--- config.mk ---
export PLATFORM = asap7
export DESIGN_NAME = conv_ctrl
export DESIGN_NICKNAME = d
export VERILOG_FILES = /design/src/rtl/conv_ctrl.sv
export SDC_FILE = /design/constraint.sdc
export NUM_CORES = 1
export LEC_CHECK = 0
export BUFFER_PORTS_ARGS = -buffer_cell BUFx3_ASAP7_75t_R
export CAP_MARGIN = 25
export CORE_UTILIZATION = 53
export CORNER = TC
export DETAILED_ROUTE_END_ITERATION = 6
export GPL_ROUTABILITY_DRIVEN = 0
export HOLD_SLACK_MARGIN = 10.0
export PLACE_DENSITY = 0.82
export SYNTH_ARGS = -nofsm -noshare
export SYNTH_HDL_FRONTEND = slang
export SYNTH_SLANG_ARGS = --single-unit
--- constraint.sdc ---
# times in ps, capacitances in fF
create_clock -name clk -period 350 [get_ports clk]
set_input_delay 87.5 -clock clk [delete_from_list [all_inputs] [get_ports clk]]
set_output_delay 87.5 -clock clk [all_outputs]
set_load 3 [all_outputs]
--- src/rtl/conv_ctrl.sv ---
// conv_ctrl: sequences kernel load, sample streaming and result write-back for the 1D conv core.
// start -> ker_rd_en 1 cycle, -> data_rd_en 1+KERNEL_LEN; CONV_CTRL_ZERO_PAD_EN selects full (padded) convolution.
module conv_ctrl #(
  parameter int DATA_W     = 32,
  parameter int KERNEL_LEN = 4,
  parameter int ADDR_W     = 10
) (
  input  logic              clk,
  input  logic              reset,
  input  logic              start,
  input  logic [ADDR_W:0]   sig_len,
  output logic              busy,
  output logic              done,
  output logic              err,
  output logic              ker_rd_en,
  output logic [ADDR_W-1:0] ker_addr,
  output logic              data_rd_en,
  output logic [ADDR_W-1:0] data_addr,
  output logic              core_ker_vld,
  output logic              core_din_vld,
  output logic              core_din_zero,
  input  logic              res_valid,
  output logic              out_wr_en,
  output logic [ADDR_W-1:0] out_addr
);

  localparam int CW = ADDR_W + 1;
  localparam logic [CW-1:0] KL    = CW'(KERNEL_LEN);
  localparam logic [CW-1:0] MAX_N = CW'(1) << ADDR_W;

  if (KERNEL_LEN < 2 || DATA_W < 1) begin : g_param_check
    $error("conv_ctrl: KERNEL_LEN must be >= 2 and DATA_W >= 1");
  end

`ifdef CONV_CTRL_ZERO_PAD_EN
  typedef enum logic [2:0] {S_IDLE, S_LOAD_K, S_STREAM, S_PAD, S_DRAIN, S_FINISH} state_t;
`else
  typedef enum logic [2:0] {S_IDLE, S_LOAD_K, S_STREAM, S_DRAIN, S_FINISH} state_t;
`endif

  state_t        state, state_nxt;
  logic [CW-1:0] cnt, cnt_nxt;
  logic [CW-1:0] n_len, m_len, m_new;
  logic [CW-1:0] out_cnt;
  logic          legal, accept, reject, pad_now, counting;

`ifdef CONV_CTRL_ZERO_PAD_EN
  assign legal = (sig_len != '0) && (sig_len <= MAX_N);
  assign m_new = sig_len + KL - CW'(1);
`else
  assign legal = (sig_len >= KL) && (sig_len <= MAX_N);
  assign m_new = sig_len - KL + CW'(1);
`endif

  always_comb begin
    counting = 1'b0;
    case (state)
      S_STREAM, S_DRAIN: counting = 1'b1;
`ifdef CONV_CTRL_ZERO_PAD_EN
      S_PAD:             counting = 1'b1;
`endif
      default:           counting = 1'b0;
    endcase
  end

  assign out_wr_en = res_valid && counting && (out_cnt < m_len);
  assign out_addr  = out_wr_en ? out_cnt[ADDR_W-1:0] : '0;
  assign ker_addr  = ker_rd_en ? cnt[ADDR_W-1:0] : '0;
  assign data_addr = data_rd_en ? cnt[ADDR_W-1:0] : '0;
  assign busy      = (state != S_IDLE);
  assign done      = (state == S_FINISH);

  always_comb begin
    state_nxt  = state;
    cnt_nxt    = cnt;
    ker_rd_en  = 1'b0;
    data_rd_en = 1'b0;
    pad_now    = 1'b0;
    accept     = 1'b0;
    reject     = 1'b0;
    case (state)
      S_IDLE: begin
        if (start) begin
          if (legal) begin
            accept    = 1'b1;
            cnt_nxt   = '0;
            state_nxt = S_LOAD_K;
          end else begin
            reject = 1'b1;
          end
        end
      end
      S_LOAD_K: begin
        ker_rd_en = 1'b1;
        if (cnt == KL - CW'(1)) begin
          cnt_nxt   = '0;
          state_nxt = S_STREAM;
        end else begin
          cnt_nxt = cnt + CW'(1);
        end
      end
      S_STREAM: begin
        data_rd_en = 1'b1;
        if (cnt == n_len - CW'(1)) begin
          cnt_nxt = '0;
`ifdef CONV_CTRL_ZERO_PAD_EN
          state_nxt = S_PAD;
`else
          state_nxt = S_DRAIN;
`endif
        end else begin
          cnt_nxt = cnt + CW'(1);
        end
      end
`ifdef CONV_CTRL_ZERO_PAD_EN
      S_PAD: begin
        pad_now = 1'b1;
        if (cnt == KL - CW'(2)) begin
          cnt_nxt   = '0;
          state_nxt = S_DRAIN;
        end else begin
          cnt_nxt = cnt + CW'(1);
        end
      end
`endif
      S_DRAIN: begin
        // a write landing this cycle completes the set, so leave without an extra wait cycle
        if ((out_cnt == m_len) || (out_wr_en && (out_cnt + CW'(1)) == m_len))
          state_nxt = S_FINISH;
      end
      S_FINISH: state_nxt = S_IDLE;
      default:  state_nxt = S_IDLE;
    endcase
  end

  always_ff @(posedge clk) begin
    if (reset) begin
      state        <= S_IDLE;
      cnt          <= '0;
      n_len        <= '0;
      m_len        <= '0;
      out_cnt      <= '0;
      err          <= 1'b0;
      core_ker_vld <= 1'b0;
      core_din_vld <= 1'b0;
    end else begin
      state        <= state_nxt;
      cnt          <= cnt_nxt;
      err          <= reject;
      // memory read data arrives one cycle after the strobe, so core strobes follow by one
      core_ker_vld <= ker_rd_en;
      core_din_vld <= data_rd_en | pad_now;
      if (accept) begin
        n_len   <= sig_len;
        m_len   <= m_new;
        out_cnt <= '0;
      end else if (out_wr_en) begin
        out_cnt <= out_cnt + CW'(1);
      end
    end
  end

`ifdef CONV_CTRL_ZERO_PAD_EN
  always_ff @(posedge clk) begin
    if (reset) core_din_zero <= 1'b0;
    else       core_din_zero <= pad_now;
  end
`else
  assign core_din_zero = 1'b0;
`endif

endmodule

After elaboration in Yosys (flattened, before gate mapping)
Index checks and enable logic that the tools add are counted.
{"block": "word_totals", "reg_bits": 50, "latch_bits": 0, "mem_bits_rw": 0, "romBits": 0, "in_bits": 15, "output_inout_bits": 39, "word_cells": 65, "n_memories": 0}
{"block": "op_classes", "addsub": 5, "multipliers": 0, "n_div": 0, "n_lt_le_gt_ge": 3, "eq_ne": 13, "shifts": 0, "n_mux": 21, "n_bitwise": 2, "n_reduce_logical": 13}
{"cell": "two-way mux 11 bit", "n": 4}
{"cell": "adder 11 x 1 -> 11 bit, second input constant", "n": 3}
{"cell": "== test 11 bit", "n": 3}
{"cell": "case mux 11 bit (3 select lines)", "n": 1}
{"cell": "two-way mux 10 bit", "n": 3}
{"cell": "two-way mux 3 bit", "n": 5}
{"cell": "case mux 3 bit (4 select lines)", "n": 1}
{"cell": "== test 11 x 2 -> 1 bit, second input constant", "n": 1}
{"cell": "greater-or-equal comparator 11 x 3 -> 1 bit, second input constant", "n": 1}
{"cell": "<= comparator 11 bit, second input constant", "n": 1}
{"cell": "less-than comparator 11 bit", "n": 1}
{"cell": "subtractor 11 x 1 -> 11 bit, second input constant", "n": 1}
{"cell": "subtractor 11 x 3 -> 11 bit, second input constant", "n": 1}
{"cell": "inequality test 2 bit, second input constant", "n": 5}
{"cell": "two-way mux 1 bit", "n": 7}
{"cell": "== test 3 x 2 -> 1 bit, second input constant", "n": 2}
{"cell": "nonzero test 3 bit", "n": 2}
{"cell": "AND reduction 5 bit", "n": 1}
{"cell": "logical AND 1 bit", "n": 4}
{"cell": "OR reduction 2 bit", "n": 2}
{"cell": "== test 3 x 1 -> 1 bit, second input constant", "n": 1}
{"cell": "== test 3 bit, second input constant", "n": 1}
{"cell": "zero test 3 bit", "n": 1}
{"cell": "AND reduction 3 bit", "n": 1}
{"cell": "3 further kinds", "n": 4}

Logic depth before layout (Yosys ltp)
Gate-level depths: netlist of the first run.
{"block": "depth", "depth_word": 9, "depth_mapped": 11, "depth_no_buf": 8}

Least setup slack after synthesis of the first run
No wires, ideal clock.
{"block": "synth_path", "path_type": "in2reg", "startpoint": "input sig_len[8]", "endpoint": "register n_len[8]", "setup_time_ps": 20.1, "arrival_ps": 361.1, "required_ps": 329.9, "path_slack_ps": -31.2, "stages": 10, "path_buffers": 3, "path_cell_list": "OR4x1 -> OR5x1 -> OR4x1 -> OA21x2 -> BUFx6f -> OR2x2 -> BUFx6f -> BUFx6f -> NAND2x1 -> OA211x2"}
{"block": "synth_between", "elab_chain_cells": 5, "word_cells_on_any_way": 6}
{"item": "start: declaration", "line_no": "11", "rtl": "input logic [ADDR_W:0] sig_len,"}
{"item": "greater-or-equal comparator 11 x 3 -> 1 bit / <= comparator 11 bit (equally long branches)", "line_no": "51", "rtl": "assign legal = (sig_len >= KL) && (sig_len <= MAX_N);"}
{"item": "logical AND 1 bit", "line_no": "51"}
{"item": "two-way mux 1 bit", "line_no": "84", "rtl": "if (legal) begin"}
{"item": "two-way mux 1 bit", "line_no": "83", "rtl": "if (start) begin"}
{"item": "two-way mux 1 bit", "line_no": "81", "rtl": "case (state)"}
{"item": "end signal: assignment", "line_no": "154", "rtl": "n_len <= sig_len;"}
{"item": "end: declaration", "line_no": "43", "rtl": "logic [CW-1:0] n_len, m_len, m_new;"}
Parallel ways exist; a longest one is shown, timed or not.
A chain may end at the register's enable or synchronous reset.

Final worst setup path of the first run
{"block": "layout_path", "startpoint": "register out_cnt[3]", "endpoint": "output out_addr[6]"}
{"block": "layout_between", "elab_chain_cells": 3}
{"item": "start: declaration", "line_no": "44", "rtl": "logic [CW-1:0] out_cnt;"}
{"item": "start signal: assignment", "line_no": "158", "rtl": "out_cnt <= out_cnt + CW'(1);"}
{"item": "less-than comparator 11 bit", "line_no": "66", "rtl": "assign out_wr_en = res_valid && counting && (out_cnt < m_len);"}
{"item": "logical AND 1 bit", "line_no": "66"}
{"item": "two-way mux 10 bit", "line_no": "67", "rtl": "assign out_addr = out_wr_en ? out_cnt[ADDR_W-1:0] : '0;"}
{"item": "end: declaration", "line_no": "24", "rtl": "output logic [ADDR_W-1:0] out_addr"}
Every way passes these cells.

==> metrics.sh, run 1 <==
RESULT_OF_THE_RUN='finished, violations left'
FAILED_CHECKS='setup timing'
FINAL_MIN_PERIOD_OVER_CLOCK_PERIOD=1.22
CP-STARTPOINT='out_cnt[3]'
GRT.TOTAL_USAGE=0.0920
SYNTH.AVG_CELL_AREA_UM2=0.122
CTS_TREE='built'
TOTAL_NETS_AFTER_SYNTHESIS=453
DRTANTENNAVIOLNETS=0
STATIC-LEAKAGE-POWER_nW=77.8
FP.DIEAREA_UM2=145
DIE-WIDTH_UM=12.0
FINALCOREUTILIZATION=0.712
STD_CELL_ROWS=36
REG2REG_DEPTH=9
DRTPASS1ITERATIONS=4
NUMBER_OF_GLOBAL_ROUTE_VIAS_BEFORE_REPAIR=3970
WORSTSKEWPAIRLATENCY_PS=59
SYNTH_INSTANCES=438
PATH_CLASS='reg -> out'
POWER.IR.VDD_WORST_uV=7730
DETAIL_ROUTE.VIAS_PER_CELL=6.75
CLOCK_SKEW_PS=6.22
FINAL_PERIOD_MINUS_WORST_SETUP_SLACK_PS=428
FIN_AREA_UM2=69.2
AREAGROWTHSYNTHTOFINISH_PCT=29.7
CLOCKBUFFERDEPTH=2
SYNTH-COMPOUND-AREA-SHARE=0.193
ANTENNA_CELLS=0
IO_BUFFER_COUNT=52
TRITONCTS.NUM_BUFFERS=5
FINAL_SETUP_VIOLS=48
USE_M3=0.187
HOLD_WS_PS=42.3
SYNTH-SEQ-CELLS=50
TIMING.REG2REG.SETUP_SLACK_PS=-17
CRITPATHCAPTURE='out_addr[6]'
DETAIL_ROUTE.ITER0.VIOLATIONS=151
HOLD_PATH.CLASS='in -> reg'
WIRE_PER_INST_UM=1.77
SYNTH-SEQ-AREA-SHARE=0.273
REPORT.FINAL.HOLD_VIOL_COUNT=0
OVERFLOW=0
GRT_FIRST_PASS_WIRELENGTH_UM=1790
GRT_USE_M2=0.214
NUM_VIAS=4286
DOMINANT_COMBINATIONAL_CELL_FAMILY_BY_AREA_AFTER_SYNTHESIS='simple AND/OR/NAND/NOR gates'
CRITPATHARRIVALTIME_PS=340
SYNTH.CELL_AREA_UM2=53.3
YOSYSWARNINGS=1
CRITICAL_PATH_REQUIRED_PS=263
SYNTHARSTFLOPSHARE=0
PLACE.DETAILED.HPWL_UM=878
POST-ROUTE-DRC-COUNT=0
RSZ0062_AT_GRT='yes'
NUMCLOCKSINKS=50
DRT_WL_TOTAL_UM=1130
ENDPOINT_KIND='primary output'
CLK_ROOT_BUFFER_CELL='BUFx2'
SYNTHFLOPTYPE='DFFHQNx1'
STARTPOINT_TYPE='flip-flop'
SYNTHDISTINCTLIBCELLS=41
FINAL_LAYOUT_SIZE_SUFFIX_GT1_FRAC=0.540
SYNTHADDERAREAFRAC=0
BOUNDARYPINS=54
MAXCAPVIOLCOUNT=0
GRT_MAX_DEGREE=19
COREAREA_UM2=97.1
SYNTH_XOR_AREA_FRAC=0.121
CP_MAX_FO=6
SLEW-LIMIT-HEADROOM=0.641
CRIT-REG2REG-CAPTURE='cnt[10]'
LAYOUT_SETUP_WS_PS=-77.7
DRV_SLEW=0
WORST_REG2REG_STARTPOINT='n_len[3]'
NETS_FINAL=577
CLOCK_TREE.HTREE_LEVEL_COUNT=2
PLACE_AREA_UM2=64.3
GRT.M4_USAGE=0.0239
SYNTH_SIMPLE_GATE_AREA_SHARE=0.320
MAXCLOCKFREQUENCY_MHz=2340
DIEHEIGHT_UM=12.0
P_PER_AREA_nW_PER_UM2=10400
TIMING_WORST_SLEW_PIN_VALUE_PS=115
INITIAL_CORE_UTIL=0.549
CTS.REPORTEDPATHS.CLKPINSLEW_PS=45
HOLDBUFCOUNTCTS=0
BUSIEST_LAYER='M2'
==> state kept, by name, indices dropped and copies added, names as in the netlist <==
name,cells
n_len,11
m_len,11
cnt,11
core_din_vld,1
state,3
core_ker_vld,1
err,1
out_cnt,11
==> critical path, cell delays in order, from the launching register on <==
cell      delay [ps]
DFFHQNx1          72
XNOR2x2           42
OA211x2           35
OA31x2            29
OAI21x1           28
BUFx6f            27
AND3x1            26
BUFx3             22
==> per-layer routing <==
layer	wire, um	share of wire	up-vias
M5	18	0.016	0
M1	-	-	1727
M6	0	0	0
M7	0	0	-
M2	418	0.37	2290
M4	119	0.11	20
M3	570	0.51	249
==> cell usage after synthesis, types with 2 or more instances <==
cell / instances / area (um2)
OR2x2: 14 / 1.22
OA211x2: 32 / 3.73
OA22x2: 2 / 0.292
DFFHQNx1: 50 / 14.6
AND3x1: 29 / 2.54
NOR2x1: 33 / 2.89
AOI21x1: 11 / 1.28
AND4x1: 7 / 0.714
OR4x1: 11 / 1.12
OR2x4: 7 / 0.816
BUFx6f: 6 / 0.875
AOI211x1: 2 / 0.350
AND4x2: 3 / 0.350
OR3x1: 22 / 1.92
BUFx3: 2 / 0.175
AND5x1: 3 / 0.350
AO21x1: 22 / 1.92
OAI21x1: 7 / 0.816
NAND2x1: 24 / 2.10
AND2x2: 13 / 1.14
BUFx2: 23 / 1.68
OA21x2: 7 / 0.714
NAND3x1: 3 / 0.481
NOR3x2: 2 / 0.583
INVx1: 48 / 2.10
XNOR2x2: 29 / 4.65
XOR2x2: 10 / 1.60
OAI22x1: 2 / 0.292
AOI22x1: 2 / 0.292
==> worst min-delay path by stage <==
| stage | startpoint | end | slack [ps] | cells past startpoint |
|---|---|---|---|---|
| 6_report | start | err | 42 | 2 |
| 5_1_grt | start | err | 38 | 2 |
| 4_1_cts | start | err | 41 | 2 |
| 3_5_place_dp | n_len[10] | n_len[10] | 55 | 1 |
| 3_3_place_gp | n_len[10] | n_len[10] | 55 | 1 |
| 2_1_floorplan | n_len[10] | n_len[10] | 52 | 1 |
==> area by class of cell <==
| class | count | area (um2) |
|---|---|---|
| Clock buffer | 7 | 0.510 |
| Clock inverter | 1 | 0.0729 |
| Fill cell | 470 | 27.9 |
| Inverter | 49 | 2.26 |
| Multi-Input combinational cell | 308 | 35.1 |
| Sequential cell | 50 | 14.6 |
| Tap cell | 72 | 2.10 |
| Tie cell | 1 | 0.0437 |
| Timing Repair Buffer | 147 | 14.5 |
==> per-stage QoR <==
stage	power, mW	TNS [ps]	instances	setup slack [ps]
final	0.721	-1190	635	-77.7
after floorplan	0.513	-351	438	-20.1
after global routing	0.744	-1740	635	-87.7
after detailed placement	0.594	-863	604	-30.6
after global placement	0.588	-613	604	-24.2
after CTS	0.688	-1062	626	-76.6
==> kinds of logic (layout without fill, tap and decap cells) <==
family / count (synthesis) / in the layout
xor+xnor: 40 / 40
flops: 50 / 50
simple gates: 176 / 176
buf+inv: 80 / 204
compound gates: 91 / 92
other cells: 1 / 1
==> timing repair <==
action / 4_1_cts / 5_1_grt
endpoints found under the setup margin: 45 / 47
setup buffers: 14 / 9
resized for setup: 12 / 30
pin swaps: 15 / 10
gates cloned: 1 / 0
==> cells in the final DEF, fill, tap and decap left out, types with 2 or more instances in the layout <==
master	n
AND2x2	13
AND3x1	28
AND4x1	7
AND4x2	3
AND5x1	2
AND5x2	2
AO21x1	22
AO21x2	2
AOI211x1	2
AOI21x1	11
AOI22x1	2
BUFx12f	2
BUFx2	7
BUFx3	123
BUFx6f	22
DFFHQNx1	50
INVx1	45
INVx3	3
NAND2x1	17
NAND2x2	8
NAND3x1	3
NOR2x1	23
NOR2x2	10
NOR3x2	2
OA211x2	32
OA21x2	7
OA22x2	2
OAI21x1	7
OAI22x1	2
OR2x2	14
OR2x4	7
OR3x1	21
OR4x1	11
XNOR2x2	29
XOR2x2	10
==> power by group <==
| group | switching, mW | leakage [nW] | internal [mW] | total, mW |
|---|---|---|---|---|
| clock network | 0.0538 | 0.554 | 0.0214 | 0.0752 |
| registers | 0.0209 | 11.1 | 0.204 | 0.225 |
| logic | 0.199 | 66.1 | 0.222 | 0.421 |
| total | 0.273 | 77.8 | 0.447 | 0.721 |
Power figures use the tool's default switching activity.
==> run 2, diff against run 1 <==
- CELL_PAD_IN_SITES_DETAIL_PLACEMENT: not set -> 2
- CELL_PAD_IN_SITES_GLOBAL_PLACEMENT: not set -> 2
- CORE_UTILIZATION: 53 -> 34
==> run 2 against run 1 <==
Effect of this change:
- largest cell class unchanged
- global-route usage shrank 1.2 points
- cell area shrank 1.2%
- critical path depth grew 1
- sequential share of layout area grew 0.27 points
- the flow still finishes with violations (setup timing)
- sequential cell count is the same
==> metrics.sh, run 2 (same netlist as run 1, synthesis figures left out) <==
RESULT_OF_THE_RUN='finished, violations left'
FAILED_CHECKS='setup timing'
TRITONCTS.NUM_BUFFERS=5
INITIAL_CORE_UTIL=0.344
LEADING_CELL_TYPES_IN_THE_LAYOUT_FILL_AND_TAPS_EXCLUDED='BUFx3 (138), DFFHQNx1 (50), INVx1 (46), OA211x2 (32), NOR2x1 (32)'
RSZ0062_AT_GRT='yes'
SLEW-LIMIT-HEADROOM=0.643
P_PER_AREA_nW_PER_UM2=10600
REPORT.FINAL.HOLD_VIOL_COUNT=0
MAXCAPVIOLCOUNT=0
FINAL_LAYOUT_SIZE_SUFFIX_GT1_FRAC=0.522
DETAIL_ROUTE.ITER0.VIOLATIONS=78
HOLD_PATH.CLASS='in -> reg'
DIE-WIDTH_UM=14.5
PATH_CLASS='reg -> out'
DP_SLACK_PS=-33.5
COREAREA_UM2=155
CRITPATHARRIVALTIME_PS=345
AREAGROWTHSYNTHTOFINISH_PCT=28.1
LAYOUT_SETUP_WS_PS=-82.3
ANTENNA_CELLS=0
POWER.IR.VDD_WORST_uV=2840
CTS_TREE='built'
FINAL_SETUP_VIOLS=28
FINALCOREUTILIZATION=0.441
IO_BUFFER_COUNT=52
DRTPASS1ITERATIONS=2
STATIC-LEAKAGE-POWER_nW=74.7
DETAIL_ROUTE.VIAS_PER_CELL=6.60
GRT_FIRST_PASS_WIRELENGTH_UM=2170
NUMBER_OF_GLOBAL_ROUTE_VIAS_BEFORE_REPAIR=4330
FINAL_PERIOD_MINUS_WORST_SETUP_SLACK_PS=432
CLK_ROOT_BUFFER_CELL='BUFx4'
STD_CELL_ROWS=46
ENDPOINT_KIND='primary output'
NETS_FINAL=577
MOSTFREQUENTLAYOUTCELL='BUFx3'
POST-ROUTE-DRC-COUNT=0
FINAL_MIN_PERIOD_OVER_CLOCK_PERIOD=1.24
HOLDBUFCOUNTCTS=0
CRITICAL_PATH_REQUIRED_PS=263
M4WIRELENGTH_UM=69
NUM_VIAS=4323
FP.DIEAREA_UM2=211
DRV_SLEW=0
CLOCKBUFFERDEPTH=2
CTS.REPORTEDPATHS.CLKPINSLEW_PS=32
FINAL-INSTANCE-COUNT-EXCL-FILL=655
CLOCK_TREE.HTREE_LEVEL_COUNT=2
DRTANTENNAVIOLNETS=0
STARTPOINT_TYPE='flip-flop'
NUMCLOCKSINKS=50
FIN_TNS_SETUP_PS=-987
DP_CELLS=631
BOUNDARYPINS=54
PLACE.DETAILED.HPWL_UM=1120
WIRE_PER_INST_UM=2.12
GRT_MAX_DEGREE=18
MAXCLOCKFREQUENCY_MHz=2310
CP_MAX_FO=6
OVERFLOW=0
TOP_SIGNAL_LAYER_USED='M5'
GRT.TOTAL_USAGE=0.0803
DRT_WL_TOTAL_UM=1390
WIRE_LENGTH_ON_M2_UM=597
WORSTSKEWPAIRLATENCY_PS=61
M3_LENGTH_UM=707
CLOCK_SKEW_PS=4.45
TIMING_WORST_SLEW_PIN_VALUE_PS=114
DIEHEIGHT_UM=14.5
run 2: cell types whose count changed in the layout (fill, tap and decap cells not counted), moves of 2 or more:
cell / delta
BUFx3: +15
BUFx6f: -13
NOR2x1: +9
NOR2x2: -9
BUFx2: -6
BUFx4: +5
INVx3: -3
BUFx12f: -2
run 2: layer usage:
layer / global-route usage / vias to the layer above
M1: - / 1726
M2: 0.182 / 2469
M3: 0.173 / 109
M4: 0.0173 / 19
M5: 0.0141 / 0
M6: 0 / 0
M7: 0 / -
run 2: worst paths after layout:
| check | start | endpoint | slack, ps | depth (start not counted) |
|---|---|---|---|---|
| setup / recovery | out_cnt[3] | out_addr[5] | -82 | 8 |
| hold / removal | start | err | 44 | 2 |
| setup reg to reg | out_cnt[3] | out_cnt[5] | -10 | 11 |
| hold reg to reg | n_len[10] | n_len[10] | 57 | 1 |
run 2: where the power goes:
group	internal, mW	switching, mW	leakage (nW)
combinational	0.206	0.192	62.6
sequential	0.205	0.0218	11.1
clock	0.0427	0.0595	1.10
run 2: layout make-up:
class | count | area (um2)
Timing Repair Buffer | 147 | 13.4
Clock buffer | 7 | 0.787
Clock inverter | 1 | 0.102
Tap cell | 92 | 2.68
Multi-Input combinational cell | 308 | 34.5
Sequential cell | 50 | 14.6
Fill cell | 1006 | 86.6
Tie cell | 1 | 0.0437
Inverter | 49 | 2.22
run 2: repair_timing:
action / 4_1_cts / 5_1_grt
cloned: 2 / 0
pin swaps: 9 / 19
hold endpoints to repair: 0 / 0
setup buffers: 9 / 6
setup endpoints to repair: 45 / 44
resized for setup: 10 / 4
run 2: critical path: stages (launching register included):
cell and delay, ps:
DFFHQNx1 70, BUFx3 27, INVx2 8, OA211x2 36, AO221x1 33, OAI21x1 32, BUFx6f 28, AND3x1 25
BUFx3 21
run 2: through the flow:
| step | total power [mW] | cell area, um2 | hold WS, ps |
|---|---|---|---|
| after floorplan | 0.513 | 53.9 | 52.0 |
| after CTS | 0.719 | 67.6 | 43.6 |
| after detailed placement | 0.601 | 65.5 | 58.0 |
| after global placement | 0.593 | 65.5 | 57.8 |
| after global routing | 0.749 | 68.3 | 41.6 |
| final | 0.726 | 68.3 | 44.4 |
==> run 3, diff against run 2 <==
- CORE_UTILIZATION: 34 -> 38
- GPL_TIMING_DRIVEN: not set -> 0
- PLACE_DENSITY: 0.82 -> 0.87
- clock period: 350 -> 400 ps (I/O delays scaled with it)
==> run 3 against run 2 <==
Effect of this change:
- the flow still finishes with violations (setup timing)
- register-to-register slack improved by 28 ps
- non-clock buffer count fell by 48
- clock-buffer cell count did not move
- sequential share of layout area rose by 1.7 points
- cell count fell by 8.4%
- critical endpoint is now out_addr[7]
- highest routed layer unchanged
==> metrics.sh, run 3 (same netlist as run 1, synthesis figures left out) <==
RESULT_OF_THE_RUN='finished, violations left'
FAILED_CHECKS='setup timing'
P_PER_AREA_nW_PER_UM2=9560
SLEW-LIMIT-HEADROOM=0.742
STD_CELL_ROWS=43
ANTENNA_CELLS=0
CP_MAX_FO=5
CRITPATHCAPTURE='out_addr[7]'
MULTI_INPUT_COMB_AREA_UM2=34.0
HOLDBUFCOUNTCTS=0
CLK_ROOT_BUFFER_CELL='BUFx4'
COREAREA_UM2=137
GRT_FIRST_PASS_WIRELENGTH_UM=2030
NETSWITCHINGFRACTION=0.376
MAXCLOCKFREQUENCY_MHz=2290
POST-ROUTE-DRC-COUNT=0
AREA.SEQUENTIAL_UM2=14.6
BOUNDARYPINS=54
PATH_CLASS='reg -> out'
CLOCKBUFFERDEPTH=2
IO_BUFFER_COUNT=51
REG2REG_DEPTH=9
DIEHEIGHT_UM=13.8
WIRE_PER_INST_UM=2.10
TRITONCTS.NUM_BUFFERS=5
NUMCLOCKSINKS=50
RSZ0062_AT_GRT='yes'
MOSTFREQUENTLAYOUTCELL='BUFx3'
GRT.TOTAL_USAGE=0.0806
PLACE.DETAILED.HPWL_UM=966
INITIAL_CORE_UTIL=0.390
P_TOTAL_mW=0.606
MAXCAPVIOLCOUNT=0
FP.DIEAREA_UM2=192
DRT_WL_TOTAL_UM=1260
WORSTSKEWPAIRLATENCY_PS=61
DRTPASS1ITERATIONS=3
DRV_SLEW=0
DRTANTENNAVIOLNETS=0
FIN_AREA_UM2=63.5
FINAL_MIN_PERIOD_OVER_CLOCK_PERIOD=1.09
GRT_MAX_DEGREE=16
FINAL-INSTANCE-COUNT-EXCL-FILL=600
CRITICAL_PATH_REQUIRED_PS=300
SHARE_COMB_OF_TOTAL_POWER=0.520
ENDPOINT_KIND='primary output'
LEADING_CELL_TYPES_IN_THE_LAYOUT_FILL_AND_TAPS_EXCLUDED='BUFx3 (71), DFFHQNx1 (48), INVx1 (44), NOR2x1 (33), OA211x2 (32)'
NUMBER_OF_GLOBAL_ROUTE_VIAS_BEFORE_REPAIR=4104
FINAL_PERIOD_MINUS_WORST_SETUP_SLACK_PS=437
INTERNAL_POWER_mW=0.378
CLOCK_SKEW_PS=4.73
CRIT-REG2REG-CAPTURE='state[0]'
CLOCK_TREE.HTREE_LEVEL_COUNT=2
DETAIL_ROUTE.ITER0.VIOLATIONS=124
NETS_FINAL=528
PLACE_AREA_UM2=60.3
POWER.IR.VDD_WORST_uV=2610
NUM_VIAS=4097
STATIC-LEAKAGE-POWER_nW=65.8
CTS.REPORTEDPATHS.CLKPINSLEW_PS=32
HOLD_WS_PS=53.8
TIMING_WORST_SLEW_PIN_VALUE_PS=82.5
AREAGROWTHSYNTHTOFINISH_PCT=19.0
CRITPATHARRIVALTIME_PS=337
FINAL_SETUP_VIOLS=11
CTS_TREE='built'
FINAL_LAYOUT_SIZE_SUFFIX_GT1_FRAC=0.471
DETAIL_ROUTE.VIAS_PER_CELL=6.83
OVERFLOW=0
DIE-WIDTH_UM=13.8
CP-STARTPOINT='m_len[4]'
REPORT.FINAL.HOLD_VIOL_COUNT=0
STARTPOINT_TYPE='flip-flop'
POWER.SEQUENTIAL.FRACTION=0.323
PART_OF_THE_POWER_IN_THE_CLOCK_NETWORK=0.157
LAYOUT_SETUP_WS_PS=-37.1
WORST_REG2REG_STARTPOINT='out_cnt[3]'
HOLD_PATH.CLASS='reg -> reg'
TIMING.REG2REG.SETUP_SLACK_PS=18
DP_CELLS=575
NETSWITCHINGPOWER_mW=0.228
FILLERS=887
-- run 3: cell count changes in the layout (fill, tap and decap cells not counted), moves of 2 or more --
| cell | before | now |
|---|---|---|
| INVx2 | 2 | 4 |
| BUFx3 | 138 | 71 |
| NAND2x2 | 8 | 2 |
| NAND2x1 | 17 | 23 |
| DFFHQNx1 | 50 | 48 |
| BUFx2 | 1 | 17 |
| BUFx6f | 9 | 11 |
| INVx1 | 46 | 44 |
| DFFHQNx2 | 0 | 2 |
| INVx3 | 0 | 2 |
-- run 3: how the worst min path moves through the flow --
stage                end      start  slack (ps)  cells past startpoint
6_report       n_len[10]  n_len[10]          54                      1
5_1_grt              err      start          54                      2
4_1_cts        n_len[10]  n_len[10]          54                      1
3_5_place_dp   n_len[10]  n_len[10]          54                      1
3_3_place_gp   n_len[10]  n_len[10]          54                      1
2_1_floorplan  n_len[10]  n_len[10]          52                      1
-- run 3: power groups by stage --
stage	clock network [mW]	logic, mW	registers (mW)
finish	0.0954	0.315	0.196
global route	0.100	0.329	0.198
CTS	0.0960	0.313	0.196
detailed placement	0	0.286	0.205
global placement	0	0.280	0.205
floorplan	0	0.239	0.202
-- run 3: per-stage QoR --
stage | worst slack (ps) | setup TNS [ps] | util
floorplan | 6.33 | 0 | -
global placement | -29.1 | -602 | 0.441
detailed placement | -35.3 | -797 | 0.441
CTS | -40.6 | -404 | 0.461
global route | -45.6 | -479 | 0.464
finish | -37.1 | -379 | 0.464
-- run 3: critical path, cell delays in order (launching register included) --
cell and delay (ps):
DFFHQNx1 65, XNOR2x2 41, OA211x2 37, OA31x2 29, OAI21x1 26, BUFx3 30
AND3x1 26, BUFx3 21
-- run 3: layout make-up --
class | count | area share
Clock buffer | 7 | 0.0145
Tap cell | 86 | 0.0395
Inverter | 49 | 0.0352
Timing Repair Buffer | 69 | 0.0979
Clock inverter | 1 | 0.00115
Multi-Input combinational cell | 307 | 0.536
Sequential cell | 50 | 0.230
Tie cell | 1 | 0.000689
Buffer | 30 | 0.0448
-- run 3: layer usage --
metal  GRT usage  up-vias  part of all wire  wire length (um)
M7             0        -                 0                 0
M4        0.0169       24             0.044                55
M1             -     1627                 -                 -
M3         0.166      118              0.50               630
M5        0.0157        0             0.015                19
M6             0        0                 0                 0
M2         0.190     2328              0.44               555
-- run 3: repair_timing --
action,4_1_cts,5_1_grt
setup buffers,13,4
endpoints found under the setup margin,11,31
cloned,1,0
pin swaps,4,6
resized for setup,13,9
